--- src/rtl/bcd_pkg.sv ---
// ---------------------------------------------------------------------------
// bcd_pkg
// Shared types and constants for the BCD-to-binary number encoder.
//   bcd_digit_t   : one packed BCD digit (4 bits)
//   enc_state_t   : encoder FSM states (IDLE, CONV, DONE)
//   BCD_MAX_DIGIT : largest legal decimal digit value
//   cnt_width()   : width of the digit counter for a given digit count
// ---------------------------------------------------------------------------
package bcd_pkg;

  typedef logic [3:0] bcd_digit_t;

  typedef enum logic [1:0] {
    IDLE,
    CONV,
    DONE
  } enc_state_t;

  localparam bcd_digit_t BCD_MAX_DIGIT = 4'd9;

  // A single-digit word still needs a one-bit counter.
  function automatic int cnt_width(input int n_digits);
    return (n_digits > 1) ? $clog2(n_digits) : 1;
  endfunction

endpackage

--- src/rtl/bcd_mac_step.sv ---
// ---------------------------------------------------------------------------
// bcd_mac_step
// Combinational multiply-accumulate step: o_acc_out = (i_acc_in*10 + digit)
// modulo 2^OUT_W.
// Optional feature macro: BCD_DIGIT_CHECK_EN
//   defined   : digits above 9 raise o_bad and are clamped to 9
//   undefined : digits used raw, o_bad tied to 0
// Ports:
//   i_acc_in  [OUT_W] : running accumulator
//   i_digit   [4]     : digit being consumed
//   o_acc_out [OUT_W] : updated accumulator
//   o_bad             : digit was not a legal decimal digit
// ---------------------------------------------------------------------------
module bcd_mac_step
  import bcd_pkg::*;
#(
  parameter int OUT_W = 27
) (
  input  logic [OUT_W-1:0] i_acc_in,
  input  bcd_digit_t       i_digit,
  output logic [OUT_W-1:0] o_acc_out,
  output logic             o_bad
);

  logic [OUT_W+3:0] w_acc_ext;
  logic [OUT_W+3:0] w_times10;
  logic [OUT_W+3:0] w_sum;
  bcd_digit_t       w_digit_eff;
  logic             w_unused_hi;

  // x*10 as x*8 + x*2, kept four bits wider before the modulo truncation.
  assign w_acc_ext = {4'b0000, i_acc_in};
  assign w_times10 = (w_acc_ext << 3) + (w_acc_ext << 1);

`ifdef BCD_DIGIT_CHECK_EN
  assign o_bad       = (i_digit > BCD_MAX_DIGIT);
  assign w_digit_eff = o_bad ? BCD_MAX_DIGIT : i_digit;
`else
  assign o_bad       = 1'b0;
  assign w_digit_eff = i_digit;
`endif

  assign w_sum     = w_times10 + {{OUT_W{1'b0}}, w_digit_eff};
  assign o_acc_out = w_sum[OUT_W-1:0];

  // Bits above OUT_W are dropped on purpose: wrap-around is modulo 2^OUT_W.
  assign w_unused_hi = ^w_sum[OUT_W+3:OUT_W];

endmodule

--- src/rtl/bcd_number_encoder.sv ---
// ---------------------------------------------------------------------------
// bcd_number_encoder
// Converts a packed BCD word into a binary value, one digit per cycle,
// most significant digit first (acc = acc*10 + digit).
// Optional feature macro: BCD_DIGIT_CHECK_EN (digit range check + clamp).
// Ports:
//   clk, rst_n             : clock, asynchronous active-low reset
//   i_in_valid, o_in_ready : input handshake
//   i_in_bcd [4*N_DIGITS]  : digit i at [4*i +: 4]
//   o_out_valid, i_out_ready : output handshake
//   o_out_data [OUT_W]     : binary result, held until the next result
//   o_out_err              : a digit of the word exceeded 9 (feature only)
// ---------------------------------------------------------------------------
module bcd_number_encoder
  import bcd_pkg::*;
#(
  parameter int N_DIGITS = 8,
  parameter int OUT_W    = 27
) (
  input  logic                  clk,
  input  logic                  rst_n,
  input  logic                  i_in_valid,
  output logic                  o_in_ready,
  input  logic [4*N_DIGITS-1:0] i_in_bcd,
  output logic                  o_out_valid,
  input  logic                  i_out_ready,
  output logic [OUT_W-1:0]      o_out_data,
  output logic                  o_out_err
);

  localparam int             CNT_W    = cnt_width(N_DIGITS);
  localparam logic [CNT_W-1:0] CNT_LAST = CNT_W'(N_DIGITS - 1);

  enc_state_t            r_state;
  enc_state_t            w_state_next;
  logic [4*N_DIGITS-1:0] r_word;
  logic [OUT_W-1:0]      r_acc;
  logic [CNT_W-1:0]      r_cnt;
  logic                  r_err;
  logic [OUT_W-1:0]      r_out_data;
  logic                  r_out_err;

  logic                  w_accept;
  logic                  w_last;
  bcd_digit_t            w_digits [N_DIGITS];
  logic [OUT_W-1:0]      w_acc_next;
  logic                  w_bad;

  // Unpack the captured word so the current digit is a plain array lookup.
  for (genvar g = 0; g < N_DIGITS; g++) begin : g_digits
    assign w_digits[g] = r_word[4*g +: 4];
  end

  bcd_mac_step #(
    .OUT_W (OUT_W)
  ) u_mac_step (
    .i_acc_in  (r_acc),
    .i_digit   (w_digits[r_cnt]),
    .o_acc_out (w_acc_next),
    .o_bad     (w_bad)
  );

  assign w_last = (r_cnt == '0);

  always_ff @(posedge clk or negedge rst_n) begin
    if (!rst_n) begin
      r_state <= IDLE;
    end else begin
      r_state <= w_state_next;
    end
  end

  always_comb begin
    w_state_next = r_state;
    o_in_ready   = 1'b0;
    o_out_valid  = 1'b0;
    w_accept     = 1'b0;
    case (r_state)
      IDLE: begin
        o_in_ready = 1'b1;
        w_accept   = i_in_valid;
        if (i_in_valid) begin
          w_state_next = CONV;
        end
      end
      CONV: begin
        if (w_last) begin
          w_state_next = DONE;
        end
      end
      DONE: begin
        o_out_valid = 1'b1;
        if (i_out_ready) begin
          w_state_next = IDLE;
        end
      end
      default: w_state_next = IDLE;
    endcase
  end

  // Datapath: capture on handshake, accumulate in CONV, publish the final
  // accumulator together with the sticky error only after the last digit,
  // so a partial result never reaches the output registers.
  always_ff @(posedge clk or negedge rst_n) begin
    if (!rst_n) begin
      r_word     <= '0;
      r_acc      <= '0;
      r_cnt      <= '0;
      r_err      <= 1'b0;
      r_out_data <= '0;
      r_out_err  <= 1'b0;
    end else begin
      if (w_accept) begin
        r_word <= i_in_bcd;
        r_acc  <= '0;
        r_err  <= 1'b0;
        r_cnt  <= CNT_LAST;
      end else if (r_state == CONV) begin
        r_acc <= w_acc_next;
        r_err <= r_err | w_bad;
        r_cnt <= r_cnt - 1'b1;
        if (w_last) begin
          r_out_data <= w_acc_next;
          r_out_err  <= r_err | w_bad;
        end
      end
    end
  end

  assign o_out_data = r_out_data;
  assign o_out_err  = r_out_err;

endmodule

--- config.mk ---
export PLATFORM = ihp-sg13g2
export DESIGN_NAME = bcd_number_encoder
export DESIGN_NICKNAME = d
export VERILOG_FILES = /design/src/rtl/bcd_pkg.sv /design/src/rtl/bcd_mac_step.sv /design/src/rtl/bcd_number_encoder.sv
export SDC_FILE = /design/constraint.sdc
export NUM_CORES = 1
export LEC_CHECK = 0
export ABC_CLOCK_PERIOD_IN_PS = 3200
export BUFFER_PORTS_ARGS = -buffer_cell sg13g2_buf_2
export CORE_UTILIZATION = 56
export DETAILED_ROUTE_END_ITERATION = 8
export PLACE_DENSITY = 0.82
export SETUP_SLACK_MARGIN = 0.05
export SYNTH_ARGS = -nofsm -noshare
export SYNTH_HDL_FRONTEND = slang
export SYNTH_SLANG_ARGS = --single-unit
--- constraint.sdc ---
create_clock -name clk -period 3.2 [get_ports clk]
set_clock_uncertainty 0.1 [all_clocks]
set_input_delay 0.16 -clock clk [delete_from_list [all_inputs] [get_ports clk]]
set_output_delay 0.16 -clock clk [all_outputs]
set_load 0.01 [all_outputs]
# After elaboration in Yosys (flattened, before gate mapping)
# Cells that the tools add are included.
dict set report totals {
  register_bits 92
  out_inout_bits 30
  in_bits 36
}
dict set report classes {
  addsub 3
  n_eq_ne 5
  bitwise 2
  n_reduce_logical 5
  order_cmp 1
  mux 15
}
# operator n
set op_table {}
lappend op_table {{26-bit 2-to-1 mux} 2}
lappend op_table {{27-bit adder} 1}
lappend op_table {{27-bit by 4-bit adder with 27-bit output} 1}
lappend op_table {{4-bit binary-select mux with 3-bit select} 1}
lappend op_table {{4-bit 2-to-1 mux} 2}
lappend op_table {{2-bit 2-to-1 mux} 3}
lappend op_table {{3-bit 2-to-1 mux} 2}
lappend op_table {{2-bit inequality test (second input constant)} 3}
lappend op_table {{2-bit one-hot mux with 3 select lines} 1}
lappend op_table {{3-bit AND reduction} 2}
lappend op_table {{4-bit greater-or-equal comparator (second input constant)} 1}
lappend op_table {{1-bit 2-to-1 mux} 4}
lappend op_table {{3-bit NOT with 4-bit output} 1}
lappend op_table {{3-bit logical NOT} 1}
lappend op_table {{3-bit by 1-bit subtractor with 3-bit output (second input constant)} 1}
lappend op_table {{2-bit by 1-bit equality test with 1-bit output (second input constant)} 1}
lappend op_table {{2-bit equality test (second input constant)} 1}
lappend op_table {{2-bit logical NOT} 1}
lappend op_table {{2-bit nonzero test} 1}
lappend op_table {{1-bit NOT} 1}

# Depth between registers and ports, before layout
# Gate-level depths: netlist of run 1.
dict set report logic_depth {
  depth_word 7
  mapped_depth 15
  depth_no_buf 10
}

# Hierarchy
# From an unflattened synthesis of run 1, not the netlist that was laid out.
dict set report hier_totals {
  cells_unflattened 970
  area_unflattened_um2 13596.2
}
# module cells_each area_per_inst_um2 instances
set modules_own_cells {}
lappend modules_own_cells {bcd_number_encoder 291 7201.3 1}
lappend modules_own_cells {bcd_mac_step 679 6394.9 1}

# Worst setup path before layout of run 1
# Ideal clock, no wire load.
dict set report synth_path {
  path_kind {register -> register}
  start {reg r_cnt[2]}
  end {reg r_out_data[21], in the netlist o_out_data[21]}
  arrival_ns 1.880
  required_time_ns 2.976
  slack_ns 1.096
  period_less_slack_ns 2.104
  path_stages_with_launch 16
  n_path_buf 5
  cell_sequence {dfrbpq_1 buf_16 mux2_1 a22oi_1 buf_2 a21oi_1 or4_1 a221oi_1 buf_2 o21ai_1 buf_4 a21o_1 a221oi_1 buf_4 xnor2_1 o21ai_1}
}
dict set report synth_via {
  elab_chain_len 5
  word_cells_on_any_way 7
  classes_between {1 x add/sub; 3 x mux; 1 x bitwise; 2 x reduce/logical}
}
# item line_no
set synth_lines {}
lappend synth_lines {{start, declared} bcd_number_encoder.sv:38} ;# logic [CNT_W-1:0] r_cnt;
lappend synth_lines {{start signal, assigned} bcd_number_encoder.sv:121} ;# r_cnt <= r_cnt - 1'b1;
lappend synth_lines {{3-bit NOT with 4-bit output (implied by the code)} bcd_number_encoder.sv:58} ;# .i_digit (w_digits[r_cnt]),
lappend synth_lines {{4-bit binary-select mux with 3-bit select} bcd_number_encoder.sv:58}
lappend synth_lines {{4-bit 2-to-1 mux (implied by the code) (2 in a row)} bcd_number_encoder.sv:58}
lappend synth_lines {{27-bit by 4-bit adder with 27-bit output} bcd_mac_step.sv:43} ;# assign w_sum = w_times10 + {{OUT_W{1'b0}}, w_digit_eff};
lappend synth_lines {{end signal, assigned} bcd_number_encoder.sv:123} ;# r_out_data <= w_acc_next;
lappend synth_lines {{end, declared} bcd_number_encoder.sv:40} ;# logic [OUT_W-1:0] r_out_data;
# Several ways; a longest one is shown, not always the timed one. The select of a mux whose other input is x is not followed.
# A chain may end at the register's enable or synchronous reset.

# Worst setup path in the final report of run 1
dict set report layout_path {
  start {reg r_cnt[0]}
  end {reg r_out_data[25], in the netlist o_out_data[25]}
}
# The elaborated chain is that of the path after synthesis.

==> results.toml, run 1 <==
[run_status]
status = "complete, but fails checks"
failed_checks = "max-fanout violations"

[drt]
vias = 7296
postRouteAntennaNets = 0
first_pass_iters = 4
vias_per_cell = 6.95
drc_errors = 0
drt-total-wl_um = 29800
first_iter_violations = 513
wire_per_inst_um = 28.4

[timing]
min_period_over_period_pct = 91.3
relSlewSlack_pct = 80.0
hold_viol_final = 0
min_period_ps = 2920
report.final.slew_viol_count = 0
worstMarginPinSlew_ps = 502
tns_ps = 0
clock.fmax_ghz = 0.342
rsz0062_at_grt = "false"
finalSetupViolCount = 0
drv_fanout = 1

[place]
place.gp.congestion = 0.556
io_buffers = 64
hpwl_um = 19900

[die]
chipWidth_um = 187
taps = 0
die_area_um2 = 34800
num_rows = 39
io_pins = 66
coreArea_um2 = 22300
initial_core_util_pct = 57.7
die-height_um = 187

[critical_path]
r2r_end = "o_out_data[25]"
cp_cell_sequence = "buf_1 -> mux4_1 -> nand2_2 -> a21oi_1 -> or4_1 -> a221oi_1 -> buf_1 -> buf_1 -> or3_1 -> nand3_1 -> a221oi_1 -> buf_1 -> nand3b_1 -> nand3_1"
crit_fanout = 8
critPathKind = "reg2reg"
rr_worst_depth = 14
max_stage_delay_ps = 330
critPathLaunch = "r_cnt[0]"
critPathLaunchType = "flop"
worstSetupEndpoint = "o_out_data[25]"
crit_arrival_ps = 2980
timing.rr.start = "r_cnt[0]"
required_ps = 3260
r2r_setup_slack_ps = 280
critPathSlowestCell = "dfrbpq_1"
endpoint_kind = "flop"
cp_common_cell = "buf_1"

[yosys]
syn-num-nets = 955
syn-mean-instance-area_um2 = 14.0
ys_seq_elements = 90
netlist_area_um2 = 12900
ys_seq_area_share_pct = 34.3
synth_area_leader_cell = "dfrbpq_1"
synth_cell_types = 36
netlist.area_leader.share_pct = 34.3
ys.flop_type = "dfrbpq_1"
postSynthCellCount = 919
yosys-top-cells-area = "dfrbpq_1 34%, o21ai_1 8.1%, nand2_1 5.9%"
yosysWarnings = 1

[clock_network]
cts_made_buffers = 17
clockBufferDepth = 2
clk_pin_slew_ps = 30
holdBufCountCts = 33
h-tree-depth = 4
cts_tree = "built"
ctsRootBufferMaster = "buf_8"
clock_latency_ps = 300
post_cts_resized = 0
clkSinkCount = 90
cts_setup_buffers = 0

[layout]
fin_nets = 1081
nFillCells = 1088
final_cell_mix = "115 x o21ai_1, 104 x nand2_1, 98 x buf_1"
fin_util_pct = 65.8
final_common_cell = "o21ai_1"
syn_to_final_growth_pct = 14.1
drive_above_1_share_pct = 8.29

[global_routing]
grt_pass1_wl_um = 46200
grt_pass1_vias = 6932
grt_antenna_before_repair = 1
track_usage_pct = 11.6
grt-ovfl-total = 0
grt_max_degree = 17

[worst_hold_path]
hold_class = "in2reg"

[flow_run]
drv_cap = 0
## logic make-up (layout without fill, tap and decap cells)
kind of cell | after synthesis | in the layout | share of synthesized area [%]
AND/OR/NAND/NOR | 362 | 362 | 25.0
AO/OA/AOI/OAI | 237 | 237 | 18.5
buffers and inverters | 121 | 251 | 7.75
flip-flops | 90 | 90 | 34.3
XOR/XNOR | 63 | 63 | 7.11
multiplexers | 45 | 45 | 7.28
other | 1 | 2 | 0.0564
## how the worst min path moves through the flow
stage / cells after the start / slack [ps] / endpoint / startpoint
4_1_cts: 3 / 60 / r_cnt[1] / i_in_valid
3_5_place_dp: 2 / 180 / o_out_data[15] / o_out_data[15]
2_1_floorplan: 0 / 160 / o_out_data[0] / rst_n
5_1_grt: 3 / 100 / r_cnt[1] / i_in_valid
3_3_place_gp: 2 / 170 / o_out_data[8] / o_out_data[8]
6_report: 3 / 110 / r_cnt[1] / i_in_valid
## per-stage QoR
step	instance area (µm²)	hold slack [ps]	cells	setup WS (ps)
after detailed placement	13300	177	993	463
after global placement	13300	171	993	615
after global routing	14700	98.9	1050	69.6
after CTS	14700	56.8	1049	437
final	14700	106	1050	280
after floorplan	12900	157	919	1100
## cell usage after synthesis, types with 26 or more instances
master and count:
a21o_1 26, a21oi_1 52, a22oi_1 29, buf_1 56, dfrbpq_1 90, inv_1 31, mux2_1 39, nand2_1 104
nand2b_1 31, nand3_1 40, nor2_1 47, o21ai_1 115, xnor2_1 44
## worst max-delay path, delay by kind of cell (launching register included)
family                 cells  cell delay, ps
DFF                        1             330
AOI/OAI and AO/OA          3             490
buffers and inverters      4             820
muxes                      1             320
and+or+nand+nor            6             720
## layout make-up
cell class | count | area (µm²) | area share (%)
flip-flops and latches | 90 | 4410 | 30.1
multi-input cells | 707 | 7450 | 50.8
inverters | 32 | 176 | 1.20
diodes | 1 | 5.44 | 0.0371
tie cells | 1 | 7.26 | 0.0495
repair buffers | 196 | 1840 | 12.5
clock buffers | 17 | 749 | 5.11
clock inverters | 6 | 32.7 | 0.223
## sequential cells by signal (all words and copies together) (netlist names)
name,cells
r_word,32
r_state,2
r_cnt,3
o_out_data,27
r_acc,26
## per-layer routing
| layer | GRT usage, % | wire length (µm) |
|---|---|---|
| Metal3 | 16.0 | 11600 |
| Metal4 | 1.36 | 2950 |
| Metal5 | 0 | 22 |
| Metal2 | 30.9 | 15200 |
Power of run 1 is not shown: default switching activity piles up to over one toggle a cycle in this logic, so the estimate is an artifact.
==> run 2: changes to the inputs <==
BUFFER_PORTS_ARGS = -buffer_cell sg13g2_buf_1   (was -buffer_cell sg13g2_buf_2)
SLEW_MARGIN = 10   (was default)
==> run 2 against run 1 <==
Sequential share of layout area is 0.25 points higher. Die area is the same. The run still ends with max-fanout violations unresolved. Hold slack worse by 9.7 ps. Critical endpoint unchanged. Count of clock-buffer cells in the layout unchanged. Non-clock buffer count down 1. Largest cell class unchanged. Critical path type unchanged.
==> results.toml, run 2 (synthesis results as in run 1) <==
[critical_path]
timing.rr.start = "r_cnt[0]"
critPathSlowestCell = "dfrbpq_1"
critPathKind = "reg2reg"
r2r_setup_slack_ps = 360
worstSetupEndpoint = "o_out_data[25]"
cp_cell_sequence = "buf_1 -> mux4_1 -> nand2_2 -> a21oi_1 -> or4_1 -> a221oi_1 -> buf_2 -> o21ai_1 -> a21o_1 -> a221oi_1 -> buf_1 -> nand3b_1 -> nand3_1"
r2r_end = "o_out_data[25]"
endpoint_kind = "flop"
required_ps = 3270
crit_arrival_ps = 2910
critPathLaunchType = "flop"
worst-path-buf-inv = 3
path_depth = 13
max_stage_delay_ps = 310
critPathLaunch = "r_cnt[0]"
cpLargestDelayFamily = "compound AO/OA/AOI/OAI gates"
crit_fanout = 8
rr_worst_depth = 13

[layout]
final_common_cell = "buf_1"
drive_above_1_share_pct = 2.29
regMostFlops = "r_word"
syn_to_final_growth_pct = 13.1
nFillCells = 1105
fin_nets = 1080
final_cell_mix = "160 x buf_1, 115 x o21ai_1, 104 x nand2_1"
largest_reg_flops = 32

[drt]
first_iter_violations = 698
drt-total-wl_um = 30600
vias_per_cell = 7.00
vias = 7338
first_pass_iters = 5
postRouteAntennaNets = 0
wire_per_inst_um = 29.1
drc_errors = 0

[flow_run]
drv_cap = 0

[clock_network]
clk_pin_slew_ps = 30
cts_tree = "built"
clkSinkCount = 90
clockBufferDepth = 2
cts_made_buffers = 17
ctsRootBufferMaster = "buf_8"
clock_latency_ps = 310
h-tree-depth = 4

[timing]
report.final.slew_viol_count = 0
tns_ps = 0
min_period_ps = 2840
worstMarginPinSlew_ps = 474
min_period_over_period_pct = 88.8
drv_fanout = 1
relSlewSlack_pct = 81.1
finalSetupViolCount = 0
rsz0062_at_grt = "false"
hold_viol_final = 0
clock.fmax_ghz = 0.352

[die]
num_rows = 39
die_area_um2 = 34800
io_pins = 66
chipWidth_um = 187
taps = 0
coreArea_um2 = 22300
die-height_um = 187
initial_core_util_pct = 57.7

[global_routing]
grt_pass1_wl_um = 47500
grt-ovfl-total = 0
grt_antenna_before_repair = 1
track_usage_pct = 12.0
grt_max_degree = 17
grt_pass1_vias = 6924

[worst_hold_path]
hold_class = "in2async"

[place]
place.gp.congestion = 0.557
io_buffers = 64
hpwl_um = 19400

[run_status]
status = "complete, but fails checks"
failed_checks = "max-fanout violations"
run 2: cell types whose count changed in the layout (fill, tap and decap cells not counted), sizes merged:
cell,delta
buf,-1
run 2: worst min path at each step:
stage                     depth (start not counted)             end  slack [ps]            from
after global placement                            2  o_out_data[11]         170  o_out_data[11]
final                                             1  o_out_data[26]         100           rst_n
after global routing                              1  o_out_data[24]          70           rst_n
after CTS                                         1  o_out_data[24]          70           rst_n
after detailed placement                          2  o_out_data[11]         170  o_out_data[11]
after floorplan                                   0   o_out_data[0]         160           rst_n
run 2: layer usage:
| layer | track usage [%] | wire length [µm] | up-vias |
|---|---|---|---|
| Metal2 | 31.7 | 15000 | 3385 |
| Metal5 | 0 | 34 | - |
| Metal4 | 1.74 | 3650 | 4 |
| Metal1 | - | - | 3515 |
| Metal3 | 16.5 | 11900 | 434 |
run 2: area by class of cell:
type                            instances  area, µm²  area share, %
Multi-Input combinational cell        707       7450           51.2
Sequential cell                        90       4410           30.3
Timing Repair Buffer                  195       1720           11.8
Clock buffer                           17        749           5.15
Inverter                               32        176           1.21
Clock inverter                          6       32.7          0.225
Tie cell                                1       7.26         0.0499
Antenna cell                            1       5.44         0.0374
run 2: worst register-to-register path, stage delays in order (launching register included):
cell	delay (ps)
dfrbpq_1	310
buf_1	240
mux4_1	300
nand2_2	90
a21oi_1	120
or4_1	180
a221oi_1	170
buf_2	140
o21ai_1	190
a21o_1	170
a221oi_1	190
buf_1	240
nand3b_1	150
nand3_1	100
run 2: stage by stage:
stage / setup slack [ps] / std cells / util, % / hold WS, ps / instance area (µm²)
after floorplan: 1100 / 919 / - / 157 / 12900
after global placement: 524 / 990 / 59.2 / 169 / 13200
after detailed placement: 378 / 990 / 59.2 / 174 / 13200
after CTS: 295 / 1046 / 65.2 / 72.8 / 14500
after global routing: 208 / 1049 / 65.3 / 72.6 / 14500
final: 360 / 1049 / 65.3 / 96.0 / 14500
run 2: what timing repair did:
action | in CTS | in global routing
resized for setup | 0 | 0
setup buffers | 0 | 2
endpoints found under the setup margin | 0 | 3
hold buffers | 33 | 0
hold endpoints to repair | 33 | 0
Power of run 2 is left out for the same reason.
==> run 3: changes to the inputs <==
CORE_ASPECT_RATIO = 0.7   (was default)
CORE_MARGIN = 25   (was default)
CTS_CLUSTER_SIZE = 8   (was default)
==> run 3 against run 2 <==
The run still ends with max-fanout violations unresolved. Via count is 2.1% lower. Sequential share of layout area increased by 0.064 points. Utilization shrank 0.78 points. Critical endpoint is now o_out_data[24].
==> results.toml, run 3 (synthesis results as in run 1) <==
[global_routing]
track_usage_pct = 9.57
grt_antenna_before_repair = 0
grt-ovfl-total = 0
grt_max_degree = 17
grt_pass1_vias = 7103
grt_pass1_wl_um = 46500

[drt]
postRouteAntennaNets = 0
drc_errors = 0
drt-metal2-wl_um = 14000
wire_per_inst_um = 28.4
first_iter_violations = 493
vias = 7186
drt-total-wl_um = 29700
vias_per_cell = 6.88
first_pass_iters = 5
route.metal4.wl_um = 2440
wl_metal3_um = 13200

[clock_network]
h-tree-depth = 4
clkSinkCount = 90
post_cts_resized = 0
clock_latency_ps = 300
ctsRootBufferMaster = "buf_8"
cts_tree = "built"
clockBufferDepth = 2
clk_pin_slew_ps = 30
cts_made_buffers = 17

[die]
coreArea_um2 = 22500
taps = 0
initial_core_util_pct = 57.1
die_area_um2 = 40900
io_pins = 66
num_rows = 33
die-height_um = 177
chipWidth_um = 231

[timing]
worstMarginPinSlew_ps = 484
hold_viol_final = 0
min_period_over_period_pct = 87.1
drv_fanout = 1
finalSetupViolCount = 0
clock.fmax_ghz = 0.359
rsz0062_at_grt = "false"
min_period_ps = 2790
report.final.slew_viol_count = 0
tns_ps = 0
relSlewSlack_pct = 80.7

[layout]
syn_to_final_growth_pct = 12.9
final_common_cell = "buf_1"
largest_reg_flops = 32
nFillCells = 1104
drive_above_1_share_pct = 2.11
fin_nets = 1077
diodes = 0
finalNonFillerCells = 1045
regMostFlops = "r_word"
final_cell_mix = "159 x buf_1, 115 x o21ai_1, 104 x nand2_1"

[critical_path]
cp_cell_sequence = "buf_1 -> mux4_1 -> nand2_1 -> a21o_1 -> a21oi_1 -> a221oi_1 -> buf_1 -> buf_1 -> nand4_1 -> a21o_1 -> a22oi_1 -> nand4_1 -> nand4_1"
max_stage_delay_ps = 280
r2r_setup_slack_ps = 410
timing.rr.start = "r_cnt[2]"
critPathLaunchType = "flop"
crit_fanout = 8
r2r_end = "o_out_data[24]"
required_ps = 3270
endpoint_kind = "flop"
crit_arrival_ps = 2850
cpLargestDelayFamily = "compound AO/OA/AOI/OAI gates"
rr_worst_depth = 13
critPathSlowestCell = "mux4_1"
worst-path-buf-inv = 3
critPathKind = "reg2reg"

[place]
io_buffers = 64
hpwl_um = 20900
place.gp.congestion = 0.493
dp.cells = 989

[run_status]
failed_checks = "max-fanout violations"
status = "complete, but fails checks"

[flow_run]
drv_cap = 0

[worst_hold_path]
hold_class = "in2async"
-- run 3: cell types whose count changed in the layout (fill, tap and decap cells not counted) --
| cell | change |
|---|---|
| antennanp | -1 |
| buf_1 | -1 |
| buf_2 | -2 |
-- run 3: cell type report --
type	count	area, µm²	area share (%)
multi-input cells	707	7450	51.3
clock buffers	17	749	5.16
clock inverters	6	32.7	0.225
repair buffers	192	1690	11.7
inverters	32	176	1.21
flip-flops and latches	90	4410	30.4
tie cells	1	7.26	0.0500
-- run 3: what timing repair did --
item,CTS,global route
setup buffers,0,0
endpoints found under the setup margin,0,0
hold endpoints to repair,33,0
hold buffers,33,0
-- run 3: worst max-delay path by stage --
stage                     startpoint  depth (start not counted)  slack, ps             end
final                       r_cnt[2]                         13        410  o_out_data[24]
after detailed placement    r_cnt[2]                         14        500  o_out_data[25]
after floorplan             r_cnt[2]                         15       1100  o_out_data[21]
after CTS                   r_cnt[2]                         14        480       r_acc[25]
after global placement      r_cnt[2]                         14        630       r_acc[25]
after global routing        r_cnt[2]                         13        180  o_out_data[24]
-- run 3: metal layers --
metal,up-vias,part of all wire [%],track usage (%)
Metal5,-,0.18,0
Metal4,7,8.2,0.872
Metal3,368,44,15.0
Metal2,3310,47,23.5
Metal1,3501,-,-
-- run 3: metrics by stage --
stage | area, µm² | hold slack, ps | setup slack [ps] | util, %
final | 14500 | 73.4 | 412 | 64.5
after detailed placement | 13200 | 175 | 505 | 58.6
after global placement | 13200 | 171 | 634 | 58.6
after floorplan | 12900 | 157 | 1100 | -
after global routing | 14500 | 45.2 | 176 | 64.5
after CTS | 14500 | 57.2 | 476 | 64.5
Power of run 3 is left out for the same reason.
